$ cat src/rtl/alu_ctrl_pkg.sv
// Shared constants and types for the multi-cycle ALU decoder and its iterative
// multiply/divide unit.
package alu_ctrl_pkg;

  localparam logic [6:0] OpR      = 7'b0110011;
  localparam logic [6:0] OpImm    = 7'b0010011;
  localparam logic [6:0] OpLoad   = 7'b0000011;
  localparam logic [6:0] OpStore  = 7'b0100011;
  localparam logic [6:0] OpJalr   = 7'b1100111;
  localparam logic [6:0] OpJal    = 7'b1101111;
  localparam logic [6:0] OpAuipc  = 7'b0010111;
  localparam logic [6:0] OpLui    = 7'b0110111;
  localparam logic [6:0] OpBranch = 7'b1100011;

  localparam logic [3:0] AluAdd   = 4'd0;
  localparam logic [3:0] AluSub   = 4'd1;
  localparam logic [3:0] AluAnd   = 4'd2;
  localparam logic [3:0] AluOr    = 4'd3;
  localparam logic [3:0] AluXor   = 4'd4;
  localparam logic [3:0] AluSlt   = 4'd5;
  localparam logic [3:0] AluSltu  = 4'd6;
  localparam logic [3:0] AluSll   = 4'd7;
  localparam logic [3:0] AluSrl   = 4'd8;
  localparam logic [3:0] AluSra   = 4'd9;
  localparam logic [3:0] AluPassb = 4'd10;

  typedef enum logic [1:0] {StIdle, StRun, StDone} state_e;

  typedef enum logic [1:0] {MdMul, MdMulhu, MdDivu, MdRemu} md_op_e;

  typedef struct packed {
    logic [3:0] alu;
    logic       illegal;
    logic       is_m;
    md_op_e     md_op;
  } dec_t;

endpackage

$ cat src/rtl/alu_ctrl_seq_if.sv
// Request/response bundle between the main controller and alu_ctrl_seq.
interface alu_ctrl_seq_if #(
  parameter int unsigned XLEN   = 32,
  parameter int unsigned CTRL_W = 4
) ();
  logic              valid_in;
  logic              ready_out;
  logic [6:0]        op;
  logic [2:0]        funct3;
  logic [6:0]        funct7;
  logic [XLEN-1:0]   rs1_val;
  logic [XLEN-1:0]   rs2_val;
  logic              valid_out;
  logic [CTRL_W-1:0] alu_ctrl;
  logic              md_sel;
  logic [XLEN-1:0]   md_result;
  logic              illegal;

  modport master (
    output valid_in, op, funct3, funct7, rs1_val, rs2_val,
    input  ready_out, valid_out, alu_ctrl, md_sel, md_result, illegal
  );

  modport slave (
    input  valid_in, op, funct3, funct7, rs1_val, rs2_val,
    output ready_out, valid_out, alu_ctrl, md_sel, md_result, illegal
  );
endinterface

$ cat src/rtl/md_iter.sv
// Iterative unsigned multiply (shift-add) and restoring divide datapath.
// Loaded by start_i, advanced one bit per step_i; sequencing lives in the parent.
module md_iter
  import alu_ctrl_pkg::*;
#(
  parameter int unsigned XLEN = 32
) (
  input  logic            clk_i,
  input  logic            rst_i,
  input  logic            start_i,
  input  logic            step_i,
  input  md_op_e          op_i,
  input  logic [XLEN-1:0] a_i,
  input  logic [XLEN-1:0] b_i,
  output logic [XLEN-1:0] result_o
);

  logic [XLEN-1:0] hi_q, hi_d, lo_q, lo_d, b_q, b_d, a_q, a_d;
  md_op_e          op_q, op_d;
  logic            dz_q, dz_d;
  logic [XLEN:0]   sum, trial;
  logic            qbit;

  always_comb begin
    hi_d  = hi_q;
    lo_d  = lo_q;
    b_d   = b_q;
    a_d   = a_q;
    op_d  = op_q;
    dz_d  = dz_q;
    sum   = {1'b0, hi_q} + (lo_q[0] ? {1'b0, b_q} : '0);
    trial = {hi_q, lo_q[XLEN-1]};
    qbit  = (trial >= {1'b0, b_q});
    if (start_i) begin
      hi_d = '0;
      lo_d = a_i;
      b_d  = b_i;
      a_d  = a_i;
      op_d = op_i;
      dz_d = (b_i == '0);
    end else if (step_i) begin
      if (op_q == MdMul || op_q == MdMulhu) begin
        // {carry, hi, lo} shifts right one bit per step
        hi_d = sum[XLEN:1];
        lo_d = {sum[0], lo_q[XLEN-1:1]};
      end else begin
        hi_d = qbit ? XLEN'(trial - {1'b0, b_q}) : trial[XLEN-1:0];
        lo_d = {lo_q[XLEN-2:0], qbit};
      end
    end
  end

  // Reflects the pending step so the parent can capture it on the last edge.
  always_comb begin
    result_o = '0;
    case (op_q)
      MdMul:   result_o = lo_d;
      MdMulhu: result_o = hi_d;
      MdDivu:  result_o = dz_q ? '1 : lo_d;
      MdRemu:  result_o = dz_q ? a_q : hi_d;
      default: result_o = '0;
    endcase
  end

  always_ff @(posedge clk_i) begin
    if (rst_i) begin
      hi_q <= '0;
      lo_q <= '0;
      b_q  <= '0;
      a_q  <= '0;
      op_q <= MdMul;
      dz_q <= 1'b0;
    end else begin
      hi_q <= hi_d;
      lo_q <= lo_d;
      b_q  <= b_d;
      a_q  <= a_d;
      op_q <= op_d;
      dz_q <= dz_d;
    end
  end

endmodule

$ cat src/rtl/alu_ctrl_seq.sv
// Registered RV32I ALU-control decoder with an iterative MUL/MULHU/DIVU/REMU path
// and a valid/ready handshake with fixed latency.
module alu_ctrl_seq
  import alu_ctrl_pkg::*;
#(
  parameter int unsigned XLEN   = 32,
  parameter int unsigned CTRL_W = 4
) (
  input logic           clk,
  input logic           rst,
  alu_ctrl_seq_if.slave bus
);

  localparam int unsigned CntW = $clog2(XLEN);

  function automatic dec_t decode(input logic [6:0] op, input logic [2:0] f3,
                                  input logic [6:0] f7);
    dec_t d;
    d.alu     = AluAdd;
    d.illegal = 1'b0;
    d.is_m    = 1'b0;
    d.md_op   = MdMul;
    case (op)
      OpR: begin
        if (f7 == 7'h00) begin
          case (f3)
            3'd0:    d.alu = AluAdd;
            3'd1:    d.alu = AluSll;
            3'd2:    d.alu = AluSlt;
            3'd3:    d.alu = AluSltu;
            3'd4:    d.alu = AluXor;
            3'd5:    d.alu = AluSrl;
            3'd6:    d.alu = AluOr;
            default: d.alu = AluAnd;
          endcase
        end else if (f7 == 7'h20 && f3 == 3'd0) begin
          d.alu = AluSub;
        end else if (f7 == 7'h20 && f3 == 3'd5) begin
          d.alu = AluSra;
        end else if (f7 == 7'h01) begin
          case (f3)
            3'd0: begin d.is_m = 1'b1; d.md_op = MdMul;   end
            3'd3: begin d.is_m = 1'b1; d.md_op = MdMulhu; end
            3'd5: begin d.is_m = 1'b1; d.md_op = MdDivu;  end
            3'd7: begin d.is_m = 1'b1; d.md_op = MdRemu;  end
            default: d.illegal = 1'b1;
          endcase
        end else begin
          d.illegal = 1'b1;
        end
      end
      OpImm: begin
        case (f3)
          3'd0: d.alu = AluAdd;
          3'd1: begin
            if (f7 == 7'h00) d.alu = AluSll;
            else             d.illegal = 1'b1;
          end
          3'd2: d.alu = AluSlt;
          3'd3: d.alu = AluSltu;
          3'd4: d.alu = AluXor;
          3'd5: begin
            if (f7 == 7'h00)      d.alu = AluSrl;
            else if (f7 == 7'h20) d.alu = AluSra;
            else                  d.illegal = 1'b1;
          end
          3'd6:    d.alu = AluOr;
          default: d.alu = AluAnd;
        endcase
      end
      OpLoad, OpStore, OpJalr, OpJal, OpAuipc: d.alu = AluAdd;
      OpLui: d.alu = AluPassb;
      OpBranch: begin
        case (f3)
          3'd0, 3'd1: d.alu = AluSub;
          3'd4, 3'd5: d.alu = AluSlt;
          3'd6, 3'd7: d.alu = AluSltu;
          default:    d.illegal = 1'b1;
        endcase
      end
      default: d.illegal = 1'b1;
    endcase
    return d;
  endfunction

  state_e            state_q, state_d;
  logic [CntW-1:0]   cnt_q, cnt_d;
  logic              ready_q, ready_d, valid_q, valid_d;
  logic [CTRL_W-1:0] alu_q, alu_d;
  logic              md_sel_q, md_sel_d, illegal_q, illegal_d;
  logic [XLEN-1:0]   md_res_q, md_res_d, md_res_next;
  dec_t              dec;
  logic              accept;

  assign dec    = decode(bus.op, bus.funct3, bus.funct7);
  assign accept = (state_q == StIdle) && bus.valid_in;

  md_iter #(
    .XLEN(XLEN)
  ) u_md_iter (
    .clk_i    (clk),
    .rst_i    (rst),
    .start_i  (accept && dec.is_m),
    .step_i   (state_q == StRun),
    .op_i     (dec.md_op),
    .a_i      (bus.rs1_val),
    .b_i      (bus.rs2_val),
    .result_o (md_res_next)
  );

  always_comb begin
    state_d   = state_q;
    cnt_d     = cnt_q;
    alu_d     = alu_q;
    md_sel_d  = md_sel_q;
    illegal_d = illegal_q;
    md_res_d  = md_res_q;
    case (state_q)
      StIdle: begin
        if (bus.valid_in) begin
          alu_d     = dec.is_m ? CTRL_W'(AluAdd) : CTRL_W'(dec.alu);
          illegal_d = dec.illegal;
          md_sel_d  = dec.is_m;
          md_res_d  = '0;
          if (dec.is_m) begin
            state_d = StRun;
            cnt_d   = CntW'(XLEN - 1);
          end else begin
            state_d = StDone;
          end
        end
      end
      StRun: begin
        if (cnt_q == '0) begin
          state_d  = StDone;
          md_res_d = md_res_next;
        end else begin
          cnt_d = cnt_q - 1'b1;
        end
      end
      StDone:  state_d = StIdle;
      default: state_d = StIdle;
    endcase
    ready_d = (state_d == StIdle);
    valid_d = (state_d == StDone);
  end

  always_ff @(posedge clk) begin
    if (rst) begin
      state_q   <= StIdle;
      cnt_q     <= '0;
      ready_q   <= 1'b1;
      valid_q   <= 1'b0;
      alu_q     <= '0;
      md_sel_q  <= 1'b0;
      illegal_q <= 1'b0;
      md_res_q  <= '0;
    end else begin
      state_q   <= state_d;
      cnt_q     <= cnt_d;
      ready_q   <= ready_d;
      valid_q   <= valid_d;
      alu_q     <= alu_d;
      md_sel_q  <= md_sel_d;
      illegal_q <= illegal_d;
      md_res_q  <= md_res_d;
    end
  end

  assign bus.ready_out = ready_q;
  assign bus.valid_out = valid_q;
  assign bus.alu_ctrl  = alu_q;
  assign bus.md_sel    = md_sel_q;
  assign bus.illegal   = illegal_q;
  assign bus.md_result = md_res_q;

endmodule

$ cat src/flat_wrapper.sv
// flat-port wrapper written by rule: the top's interface ports become plain ports
module alu_ctrl_seq_flat import alu_ctrl_pkg::*;
#(
  parameter int unsigned XLEN   = 32,
  parameter int unsigned CTRL_W = 4
)
  (clk, rst, bus_valid_in, bus_op, bus_funct3, bus_funct7, bus_rs1_val, bus_rs2_val, bus_ready_out, bus_valid_out, bus_alu_ctrl, bus_md_sel, bus_md_result, bus_illegal);
  alu_ctrl_seq_if #(.XLEN(XLEN), .CTRL_W(CTRL_W)) bus_i ();
  input logic clk;
  input logic rst;
  input wire logic [$bits(bus_i.valid_in)-1:0] bus_valid_in;
  input wire logic [$bits(bus_i.op)-1:0] bus_op;
  input wire logic [$bits(bus_i.funct3)-1:0] bus_funct3;
  input wire logic [$bits(bus_i.funct7)-1:0] bus_funct7;
  input wire logic [$bits(bus_i.rs1_val)-1:0] bus_rs1_val;
  input wire logic [$bits(bus_i.rs2_val)-1:0] bus_rs2_val;
  output wire logic [$bits(bus_i.ready_out)-1:0] bus_ready_out;
  output wire logic [$bits(bus_i.valid_out)-1:0] bus_valid_out;
  output wire logic [$bits(bus_i.alu_ctrl)-1:0] bus_alu_ctrl;
  output wire logic [$bits(bus_i.md_sel)-1:0] bus_md_sel;
  output wire logic [$bits(bus_i.md_result)-1:0] bus_md_result;
  output wire logic [$bits(bus_i.illegal)-1:0] bus_illegal;
  assign bus_i.valid_in = bus_valid_in;
  assign bus_i.op = bus_op;
  assign bus_i.funct3 = bus_funct3;
  assign bus_i.funct7 = bus_funct7;
  assign bus_i.rs1_val = bus_rs1_val;
  assign bus_i.rs2_val = bus_rs2_val;
  assign bus_ready_out = bus_i.ready_out;
  assign bus_valid_out = bus_i.valid_out;
  assign bus_alu_ctrl = bus_i.alu_ctrl;
  assign bus_md_sel = bus_i.md_sel;
  assign bus_md_result = bus_i.md_result;
  assign bus_illegal = bus_i.illegal;
  alu_ctrl_seq #(.XLEN(XLEN), .CTRL_W(CTRL_W)) u_core (.clk(clk), .rst(rst), .bus(bus_i));
endmodule
$ cat config.mk
export PLATFORM = asap7
export DESIGN_NAME = alu_ctrl_seq_flat
export DESIGN_NICKNAME = d
export VERILOG_FILES = /design/src/rtl/alu_ctrl_pkg.sv /design/src/rtl/alu_ctrl_seq_if.sv /design/src/rtl/md_iter.sv /design/src/rtl/alu_ctrl_seq.sv /design/src/flat_wrapper.sv
export SDC_FILE = /design/constraint.sdc
export NUM_CORES = 1
export LEC_CHECK = 0
export BUFFER_PORTS_ARGS = -buffer_cell BUFx2_ASAP7_75t_R
export CORE_MARGIN = 1.2
export CORE_UTILIZATION = 47
export CORNER = BC
export CTS_CLUSTER_SIZE = 16
export DETAILED_ROUTE_END_ITERATION = 12
export GPL_TIMING_DRIVEN = 0
export PLACE_DENSITY = 0.77
export SYNTH_ARGS = -nofsm -noshare
export SYNTH_HDL_FRONTEND = slang
export SYNTH_HIERARCHICAL = 1
export SYNTH_MINIMUM_KEEP_SIZE = 0
export SYNTH_SLANG_ARGS = --single-unit
$ cat constraint.sdc
# times in ps, capacitances in fF
create_clock -name clk -period 760 [get_ports clk]
set_input_delay 38 -clock clk [delete_from_list [all_inputs] [get_ports clk]]
set_output_delay 38 -clock clk [all_outputs]
set_load 5 [all_outputs]
# Yosys cells after proc, flatten, opt, wreduce, memory -nomap -nowiden
# Index checks and enable logic that the tools add are counted.
[totals]
out_inout_bits = 40
in_bits = 84
register_bits = 178
word_cells = 114
[op_classes]
magnitude_cmp = 1
eq_ne = 27
add_sub_neg = 3
reduce_logical = 22
mux = 47
[op_table]
columns = ["operator", "count"]
rows = [
  ["$mux 32", 12],
  ["$pmux 32 s4", 1],
  ["$pmux 32 s2", 1],
  ["$pmux 4 s7", 2],
  ["$mux 4", 9],
  ["$add 32x32->33", 1],
  ["$ge 33x32->1", 1],
  ["$logic_not 32->1", 1],
  ["$sub 32x32->32", 1],
  ["$eq 7x6->1 const B", 4],
  ["$eq 7x7->1 const B", 3],
  ["$pmux 4 s4", 1],
  ["$mux 5", 3],
  ["$eq 7x5->1 const B", 2],
  ["$eq 3x3->1 const B", 4],
  ["$pmux 3 s4", 1],
  ["$reduce_or 6->1", 2],
  ["$pmux 5 s2", 1],
  ["$mux 3", 3],
  ["$pmux 3 s3", 1],
  ["$eq 7x1->1 const B", 1],
  ["$eq 7x2->1 const B", 1],
  ["$logic_not 7->1", 1],
  ["$eq 2x2->1 const B", 3],
  ["other kinds (22)", 40],
]

# Longest topological paths before layout
# Gate-level depths: netlist of run 1.
[depth]
ltp_word = 14
depth_mapped = 19

# By module
# Netlist of run 1, hierarchy kept.
[by_module_without_submodules]
columns = ["module", "area_each_um2", "n_inst", "cells_each"]
rows = [
  ["md_iter", 201.262, 1, 1725],
  ["alu_ctrl_seq", 33.753, 1, 289],
]

# Worst setup path before layout of run 1
# OpenSTA, ideal clock, no wires.
[synth_timing]
path_type = "reg2reg"
start = "register u_core.u_md_iter.lo_q[0]"
end = "register u_core.md_res_q[25], in the netlist u_core/bus.md_result[25]"
setup_slack_ps = 303.0
required_ps = 744.8
setup_ps = 15.2
n_path_buf = 5
path_stages_with_launch = 20
arrival_ps = 441.9
path_cell_list = "DFFHQNx1 -> BUFx3 -> BUFx2 -> BUFx3 -> BUFx2 -> BUFx2 -> OR3x1 -> FAx1 -> INVx1 -> OR4x1 -> OA21x2 -> AO21x1 -> AO21x1 -> OA21x2 -> OAI22x1 -> AO32x1 -> XOR2x2 -> OA211x2 -> OA211x2 -> AO21x1"
[synth_via]
elab_chain_len = 9
[synth_rtl]
columns = ["item", "line", "text"]
rows = [
  ["from (decl)", "md_iter.sv:18", "logic [XLEN-1:0] hi_q, hi_d, lo_q, lo_d, b_q, b_d, a_q, a_d;"],
  ["from (signal assigned)", "md_iter.sv:75", "lo_q <= lo_d;"],
  ["$mux 32 (*)", "md_iter.sv:31", "sum = {1'b0, hi_q} + (lo_q[0] ? {1'b0, b_q} : '0);"],
  ["$add 32x32->33 (*)", "md_iter.sv:31", ""],
  ["$mux 32 (*)", "md_iter.sv:42", "if (op_q == MdMul || op_q == MdMulhu) begin"],
  ["$mux 32 (*)", "md_iter.sv:41", "end else if (step_i) begin"],
  ["$mux 32 (*)", "md_iter.sv:34", "if (start_i) begin"],
  ["$mux 32", "md_iter.sv:60", "MdRemu: result_o = dz_q ? a_q : hi_d;"],
  ["$pmux 32 s4 (*)", "md_iter.sv:56", "case (op_q)"],
  ["net u_core.md_res_next[25]", "alu_ctrl_seq.sv:91", "logic [XLEN-1:0] md_res_q, md_res_d, md_res_next;"],
  ["$mux 32 (*)", "alu_ctrl_seq.sv:134", "if (cnt_q == '0) begin"],
  ["$pmux 32 s2 (*)", "alu_ctrl_seq.sv:118", "case (state_q)"],
  ["to (signal assigned)", "alu_ctrl_seq.sv:166", "md_res_q <= md_res_d;"],
  ["to (decl)", "alu_ctrl_seq.sv:91", ""],
]
# The timed path passes the listed nets; every way through them passes the cells marked *. The select of a mux whose other input is x is not followed.
# A chain may end at the register's enable or synchronous reset.

# Worst setup path after layout of run 1
# Same ends and word-level chain as after synthesis.

==> insert_results.sql, run 1 <==
INSERT INTO impl_metrics (metric_group, metric, value, unit) VALUES
('clock_tree', 'clock_latency_reported_for_the_late_side_of_the_worst_skew_pair', '65', 'ps'),
('critical_path', 'timing.reg2reg.setup_slack', '224', 'ps'),
('synth', 'seq_area_frac_synth', '22.0', '%'),
('timing', 'hold_fails_final_rpt', '0', ''),
('power', 'power_per_cell_area', '3170', 'nW/µm²'),
('synth', 'postSynth.topFlopCell', 'DFFHQNx1_ASAP7_75t_R', ''),
('floorplan', 'dieHeight', '24.8', 'µm'),
('detailed_routing', 'detail_route.vias_per_cell', '8.54', ''),
('synth', 'ys_top_cells_by_count', 'DFFHQNx1_ASAP7_75t_R, INVx1_ASAP7_75t_R, AO21x1_ASAP7_75t_R', ''),
('clock_tree', 'cts_post_setup_buffers_inserted', '0', ''),
('clock_tree', 'clk_root_buf', 'BUFx8_ASAP7_75t_R', ''),
('outcome', 'run_status', 'finished, final reports clean', ''),
('floorplan', 'design.die.area', '613', 'µm²'),
('final_layout', 'multiInputGateArea', '161', 'µm²'),
('timing', 'tightestPinTransition', '70.1', 'ps'),
('critical_path', 'worst-path-max-fanout', '10', ''),
('clock_tree', 'tritoncts', 'built', ''),
('global_routing', 'groute.usage.overall', '13.3', '%'),
('critical_path', 'rr_worst_depth', '19', ''),
('global_routing', 'grt_first_pass_wirelength', '10.1', 'mm'),
('floorplan', 'initial_utilization', '47.6', '%'),
('synth', 'syn_area', '235', 'µm²'),
('timing', 'setup_tns', '0', 'ps'),
('min_path', 'timing.hold.worst.start', 'bus_rs1_val[10]', ''),
('power', 'worst_ir_drop_vdd', '0.00208', 'V'),
('place', 'port_buffers', '120', ''),
('timing', 'period_share', '70.6', '%'),
('synth', 'yosysMostFrequentCell', 'DFFHQNx1_ASAP7_75t_R', ''),
('min_path', 'hold_depth', '3', ''),
('clock_tree', 'cts.path.max_buffers', '2', ''),
('timing', 'slew_viol_final', '0', ''),
('clock_tree', 'htreeDepth', '4', ''),
('floorplan', 'placement_rows', '82', ''),
('critical_path', 'crit_path_end_kind', 'flip-flop', ''),
('floorplan', 'number_of_top_level_design_ports', '124', ''),
('global_routing', 'first_global_vias', '18000', ''),
('detailed_routing', 'num_vias', '20400', ''),
('synth', 'synth_fp_nets', '2100', ''),
('power', 'leakagePower', '207', 'nW'),
('flow_run', 'cap_viol_max_count', '0', ''),
('timing', 'rsz0062_at_grt', 'false', ''),
('timing', 'max_slew_margin', '78.1', '%'),
('detailed_routing', 'detail_route.drc_violations', '0', ''),
('detailed_routing', 'dr_wl_m3', '3.39', 'mm'),
('final_layout', 'drive_gt1_share', '47.4', '%'),
('critical_path', 'ff_to_ff_start', 'u_core/u_md_iter/lo_q[0]$_SDFF_PP0_', ''),
('place', 'finalWeightedCongestion', '0.639', ''),
('synth', 'synthesis.instances', '2014', ''),
('clock_tree', 'cts-buffers-inserted', '17', ''),
('synth', 'post_synth.cell_area_avg', '0.117', 'µm²'),
('place', 'placement.cell_area', '249', 'µm²'),
('clock_tree', 'clkTransAtPathRegs', '13', 'ps'),
('final_layout', 'fillers', '2544', ''),
('global_routing', 'global_route.overflow_total', '0', ''),
('critical_path', 'worst_setup_path_start_kind', 'flip-flop', ''),
('min_path', 'min-delay-path-class', 'in -> reg', ''),
('critical_path', 'cp_data_required_time', '813', 'ps'),
('floorplan', 'core-area', '494', 'µm²'),
('synth', 'synth-async-reset-ratio', '0', '%'),
('min_path', 'min_to', 'u_core/u_md_iter/lo_q[10]$_SDFF_PP0_', ''),
('critical_path', 'criticalPathCategory', 'reg -> reg', ''),
('detailed_routing', 'm2Wirelength', '2.30', 'mm'),
('critical_path', 'worst-endpoint-arrival', '589', 'ps'),
('critical_path', 'critical_path.reg2reg.endpoint', 'u_core/bus.md_result[25]$_SDFFE_PP0P_', ''),
('timing', 'timing.final.setup_violations', '0', ''),
('detailed_routing', 'detail_route.wl_per_cell', '2.90', 'µm'),
('final_layout', 'final_nets', '2296', ''),
('timing', 'final.setup_skew', '9.24', 'ps'),
('synth', 'synth_largest_area_cell', 'DFFHQNx1_ASAP7_75t_R', ''),
('final_layout', 'stdcell_area', '262', 'µm²'),
('synth', 'yosysTopAreaCellShare', '22.0', '%');
==> power by group <==
group / internal [mW] / leakage, nW / switching, mW
Sequential: 0.352 / 29.2 / 0.000412
Clock: 0.241 / 7.45 / 0.193
Combinational: 0.0203 / 170 / 0.0226
==> per-layer routing <==
metal	track usage, %	share of wire, %
M2	29.6	33
M5	3.34	3.3
M4	3.87	14
M6	0	0.16
M3	27.6	49
M7	0	0
==> cells by family (layout without fill, tap and decap cells) <==
kind of cell | Yosys count | after routing | synth area share, %
AO/OA/AOI/OAI | 550 | 550 | 27.0
adder cells (fa/ha/maj) | 37 | 37 | 2.13
buffers and inverters | 348 | 557 | 9.51
AND/OR/NAND/NOR | 757 | 757 | 29.4
flip-flops | 177 | 177 | 22.0
XOR/XNOR | 145 | 145 | 9.94
==> worst max-delay path: stages, from the launching register on <==
cell and delay (ps):
DFFHQNx1_ASAP7_75t_R 36, BUFx3_ASAP7_75t_R 21, BUFx2_ASAP7_75t_R 33, BUFx3_ASAP7_75t_R 32, BUFx2_ASAP7_75t_R 33, BUFx2_ASAP7_75t_R 36, OR3x1_ASAP7_75t_R 35, FAx1_ASAP7_75t_R 37
INVx1_ASAP7_75t_R 17, OR4x1_ASAP7_75t_R 28, OA21x2_ASAP7_75t_R 15, AO21x1_ASAP7_75t_R 21, AO21x1_ASAP7_75t_R 25, OA21x2_ASAP7_75t_R 23, OAI22x1_ASAP7_75t_R 15, AO32x1_ASAP7_75t_R 24
XOR2x2_ASAP7_75t_R 26, OA211x2_ASAP7_75t_R 21, OA211x2_ASAP7_75t_R 20, AO21x1_ASAP7_75t_R 13
==> cells in the final DEF (no fill, tap or decap), types with 35 or more instances in the layout <==
cell and count:
OR3x1_ASAP7_75t_R 95, NOR2x1_ASAP7_75t_R 135, OR2x2_ASAP7_75t_R 77, MAJx2_ASAP7_75t_R 35
XNOR2x2_ASAP7_75t_R 121, INVx1_ASAP7_75t_R 171, OA211x2_ASAP7_75t_R 150, DFFHQNx1_ASAP7_75t_R 177
AO21x1_ASAP7_75t_R 157, AND2x2_ASAP7_75t_R 125, BUFx2_ASAP7_75t_R 291, OA21x2_ASAP7_75t_R 87
NAND2x1_ASAP7_75t_R 127, AND3x1_ASAP7_75t_R 96
==> flip-flops by register name (all words and copies together) (netlist names) <==
register and flops:
u_core/bus.alu_ctrl 4, u_core/bus.illegal 1, u_core/bus.md_result 32, u_core/bus.md_sel 1, u_core/bus.ready_out 1, u_core/cnt_q 5, u_core/state_q 2, u_core/u_md_iter/a_q 32
u_core/u_md_iter/b_q 32, u_core/u_md_iter/dz_q 1, u_core/u_md_iter/hi_q 32, u_core/u_md_iter/lo_q 32, u_core/u_md_iter/op_q 2
==> area by class of cell <==
cell class              instances  share of cell area [%]
plain buffers                 165                    5.39
well taps                     164                    1.83
clock buffers                  19                    2.22
inverters                     183                    3.15
flip-flops and latches        177                    19.7
multi-input cells            1489                    61.6
repair buffers                177                    4.93
clock inverters                13                    1.18
==> how the worst max path moves through the flow <==
stage,from,to,slack [ps],depth (start not counted)
finish,u_core/u_md_iter/lo_q[0]$_SDFF_PP0_,u_core/bus.md_result[25]$_SDFFE_PP0P_,224,19
global route,u_core/u_md_iter/lo_q[0]$_SDFF_PP0_,u_core/bus.md_result[25]$_SDFFE_PP0P_,219,19
CTS,u_core/u_md_iter/lo_q[0]$_SDFF_PP0_,u_core/bus.md_result[27]$_SDFFE_PP0P_,241,19
detailed placement,u_core/u_md_iter/lo_q[0]$_SDFF_PP0_,u_core/bus.md_result[25]$_SDFFE_PP0P_,235,19
global placement,u_core/u_md_iter/lo_q[0]$_SDFF_PP0_,u_core/bus.md_result[25]$_SDFFE_PP0P_,239,19
floorplan,u_core/u_md_iter/lo_q[0]$_SDFF_PP0_,u_core/bus.md_result[25]$_SDFFE_PP0P_,303,19
==> through the flow <==
stage / hold slack, ps / setup WS (ps) / total power [mW] / cells / utilization, %
5_1_grt: 0.426 / 219 / 0.844 / 2387 / 53.0
4_1_cts: 0.0888 / 241 / 0.830 / 2383 / 52.9
3_5_place_dp: 47.4 / 235 / 0.400 / 2298 / 50.3
6_report: 3.35 / 224 / 0.829 / 2387 / 53.0
3_3_place_gp: 46.5 / 239 / 0.400 / 2298 / 50.3
2_1_floorplan: 41.6 / 303 / 0.383 / 2014 / -
(Power assumes the default switching activity.)
==> run 2: changes to the inputs <==
==> constraint.sdc (replaced) <==
# times in ps, capacitances in fF
create_clock -name clk -period 535 [get_ports clk]
set_input_delay 26.75 -clock clk [delete_from_list [all_inputs] [get_ports clk]]
set_output_delay 26.75 -clock clk [all_outputs]
set_load 5 [all_outputs]
==> run 2 against run 1 <==
  * Critical path depth unchanged
  * Power increased by 43%
  * Fmax is 2.0% higher
  * Setup slack got worse by 210 ps
==> insert_results.sql, run 2 (synthesized netlist as in run 1, its figures left out) <==
INSERT INTO impl_metrics (metric_group, metric, value, unit) VALUES
('min_path', 'min_to', 'u_core/u_md_iter/lo_q[2]$_SDFF_PP0_', ''),
('critical_path', 'critical_path.reg2reg.endpoint', 'u_core/bus.md_result[27]$_SDFFE_PP0P_', ''),
('clock_tree', 'tritoncts', 'built', ''),
('clock_tree', 'cts_resized', '0', ''),
('critical_path', 'cp_data_required_time', '593', 'ps'),
('final_layout', 'drive_gt1_share', '48.9', '%'),
('critical_path', 'worstPathCellList', 'BUFx3 -> BUFx2 -> BUFx3 -> BUFx2 -> BUFx2 -> OR3x1 -> FAx1 -> INVx1 -> OR4x1 -> OA21x2 -> AO21x1 -> AO221x1 -> AO21x1 -> OA21x2 -> OA21x2 -> AND4x1 -> OR3x1 -> OA211x2 -> AO21x1', ''),
('clock_tree', 'cts-buffers-inserted', '17', ''),
('floorplan', 'initial_utilization', '47.6', '%'),
('critical_path', 'criticalPathCategory', 'reg -> reg', ''),
('critical_path', 'timing.reg2reg.setup_slack', '9', 'ps'),
('timing', 'finalWorstPathRequiredPeriod', '526', 'ps'),
('timing', 'minimum_hold_slack', '3.83', 'ps'),
('detailed_routing', 'detail_route.wl_per_cell', '2.85', 'µm'),
('power', 'clkPwrFrac', '51.8', '%'),
('timing', 'max_slew_margin', '78.1', '%'),
('detailed_routing', 'antenna_left', '0', ''),
('timing', 'hold_fails_final_rpt', '0', ''),
('timing', 'setup_tns', '0', 'ps'),
('timing', 'slew_viol_final', '0', ''),
('timing', 'period_share', '98.3', '%'),
('critical_path', 'worst_setup_path_start_kind', 'flip-flop', ''),
('final_layout', 'fillers', '2559', ''),
('floorplan', 'core-area', '494', 'µm²'),
('final_layout', 'most-common-layout-cells', 'BUFx2_ASAP7_75t_R, DFFHQNx1_ASAP7_75t_R, INVx1_ASAP7_75t_R', ''),
('floorplan', 'die-width', '24.8', 'µm'),
('critical_path', 'timing.critical_path.buf_inv', '6', ''),
('critical_path', 'crit_slowest_cell', 'BUFx2_ASAP7_75t_R', ''),
('global_routing', 'grt_max_degree', '20', ''),
('detailed_routing', 'totalWireLength', '6.99', 'mm'),
('clock_tree', 'htreeDepth', '4', ''),
('min_path', 'min-delay-path-class', 'in -> reg', ''),
('power', 'seq_power_share', '42.2', '%'),
('detailed_routing', 'num_vias', '20700', ''),
('floorplan', 'placement_rows', '82', ''),
('clock_tree', 'clock_latency_reported_for_the_late_side_of_the_worst_skew_pair', '66', 'ps'),
('clock_tree', 'clkTransAtPathRegs', '14', 'ps'),
('critical_path', 'worst-path-max-fanout', '10', ''),
('detailed_routing', 'detail_route.drc_violations', '0', ''),
('power', 'combinationalPowerShare', '6.0', '%'),
('critical_path', 'timing.critical_path.slowest_cell_delay', '36', 'ps'),
('min_path', 'timing.hold.worst.start', 'bus_rs1_val[2]', ''),
('place', 'dp.final_hpwl', '5.37', 'mm'),
('final_layout', 'final_nets', '2361', ''),
('power', 'worst_ir_drop_vdd', '0.00297', 'V'),
('floorplan', 'dieHeight', '24.8', 'µm'),
('floorplan', 'design.die.area', '613', 'µm²'),
('critical_path', 'ff_to_ff_start', 'u_core/u_md_iter/lo_q[0]$_SDFF_PP0_', ''),
('global_routing', 'first_global_vias', '18300', ''),
('timing', 'timing_limited_maximum_frequency', '1.90', 'GHz'),
('critical_path', 'crit_path_end_kind', 'flip-flop', ''),
('place', 'finalWeightedCongestion', '0.639', ''),
('min_path', 'hold_depth', '4', ''),
('power', 'power_per_cell_area', '4460', 'nW/µm²'),
('timing', 'final_critical_path_setup_slack', '9.27', 'ps'),
('place', 'post-place-cells', '2298', ''),
('clock_tree', 'clk_root_buf', 'BUFx8_ASAP7_75t_R', ''),
('timing', 'tightestPinTransition', '70.1', 'ps'),
('timing', 'timing.final.setup_violations', '0', ''),
('global_routing', 'global_route.overflow_total', '0', ''),
('critical_path', 'rr_worst_depth', '19', ''),
('final_layout', 'antennaDiodeCount', '0', ''),
('place', 'port_buffers', '120', ''),
('global_routing', 'groute.usage.overall', '13.4', '%'),
('power', 'leakagePower', '210', 'nW'),
('floorplan', 'number_of_top_level_design_ports', '124', ''),
('critical_path', 'timing.critical_path.max_delay_family', 'buffers and inverters', ''),
('timing', 'final.setup_skew', '9.04', 'ps'),
('outcome', 'run_status', 'finished, final reports clean', ''),
('place', 'placement.cell_area', '249', 'µm²'),
('final_layout', 'stdcell_area', '266', 'µm²'),
('final_layout', 'area_growth_syn_to_layout', '13.3', '%'),
('clock_tree', 'cts.path.max_buffers', '2', ''),
('detailed_routing', 'detail_route.vias_per_cell', '8.43', ''),
('power', 'switching_share', '26.0', '%'),
('final_layout', 'instances_no_fill', '2452', ''),
('detailed_routing', 'initial_drt_markers', '564', ''),
('timing', 'rsz0062_at_grt', 'false', ''),
('clock_tree', 'clkSinkCount', '177', ''),
('global_routing', 'grt_first_pass_wirelength', '10.2', 'mm'),
('critical_path', 'worst-endpoint-arrival', '584', 'ps'),
('flow_run', 'cap_viol_max_count', '0', ''),
('detailed_routing', 'first_pass_iters', '6', ''),
('place', 'dpl_worst_slack', '10.1', 'ps'),
('power', 'cellInternalPower', '879', 'µW'),
('power', 'power.switching', '309', 'µW'),
('final_layout', 'final_common_cell', 'BUFx2_ASAP7_75t_R', '');
[run 2: area by class of cell]
type	instances	area [µm²]	share of cell area, %
timing repair buffer	242	17.7	6.63
tap	164	4.78	1.80
clock buffer	19	5.82	2.18
multi-input combinational	1489	161	60.5
clock inverter	13	3.09	1.16
sequential	177	51.6	19.4
buffer	165	14.1	5.29
inverter	183	8.25	3.10
[run 2: per-stage QoR]
step                      power, mW  utilization [%]
after floorplan               0.545                -
after global placement        0.568             50.3
after detailed placement      0.569             50.3
after CTS                      1.19             53.9
after global routing           1.21             53.9
final                          1.19             53.9
[run 2: timing repair]
action / in CTS / in global routing
endpoints found under the setup margin: 0 / 2
setup buffers: 0 / 1
hold buffers: 118 / 3
hold endpoints to repair: 95 / 3
[run 2: per-layer routing]
| layer | wire, µm | GRT usage (%) | share of wire, % | vias up |
|---|---|---|---|---|
| M7 | 0 | 0 | 0 | - |
| M2 | 2300 | 29.7 | 33 | 11100 |
| M3 | 3450 | 28.1 | 49 | 1900 |
| M4 | 1010 | 3.85 | 14 | 194 |
| M1 | - | - | - | 7517 |
| M6 | 4 | 0 | 0.057 | 0 |
| M5 | 231 | 3.37 | 3.3 | 2 |
[run 2: how the worst max path moves through the flow]
stage,cells after the start,slack (ps),endpoint,startpoint
2_1_floorplan,19,78,u_core/bus.md_result[25]$_SDFFE_PP0P_,u_core/u_md_iter/lo_q[0]$_SDFF_PP0_
3_3_place_gp,19,14,u_core/bus.md_result[25]$_SDFFE_PP0P_,u_core/u_md_iter/lo_q[0]$_SDFF_PP0_
3_5_place_dp,19,10,u_core/bus.md_result[25]$_SDFFE_PP0P_,u_core/u_md_iter/lo_q[0]$_SDFF_PP0_
4_1_cts,19,16,u_core/bus.md_result[27]$_SDFFE_PP0P_,u_core/u_md_iter/lo_q[0]$_SDFF_PP0_
5_1_grt,19,4,u_core/bus.md_result[25]$_SDFFE_PP0P_,u_core/u_md_iter/lo_q[0]$_SDFF_PP0_
6_report,19,9,u_core/bus.md_result[27]$_SDFFE_PP0P_,u_core/u_md_iter/lo_q[0]$_SDFF_PP0_
[run 2: worst min-delay path, delay by kind of cell]
kind | cells | cell delay (ps)
buffers and inverters | 2 | 23
and+or+nand+nor | 2 | 29
[run 2: power groups by stage]
| stage | sequential (mW) | combinational [mW] | clock, mW |
|---|---|---|---|
| floorplan | 0.517 | 0.0277 | 0 |
| global placement | 0.517 | 0.0511 | 0 |
| detailed placement | 0.517 | 0.0516 | 0 |
| CTS | 0.501 | 0.0704 | 0.617 |
| global route | 0.500 | 0.0741 | 0.636 |
| finish | 0.501 | 0.0714 | 0.616 |
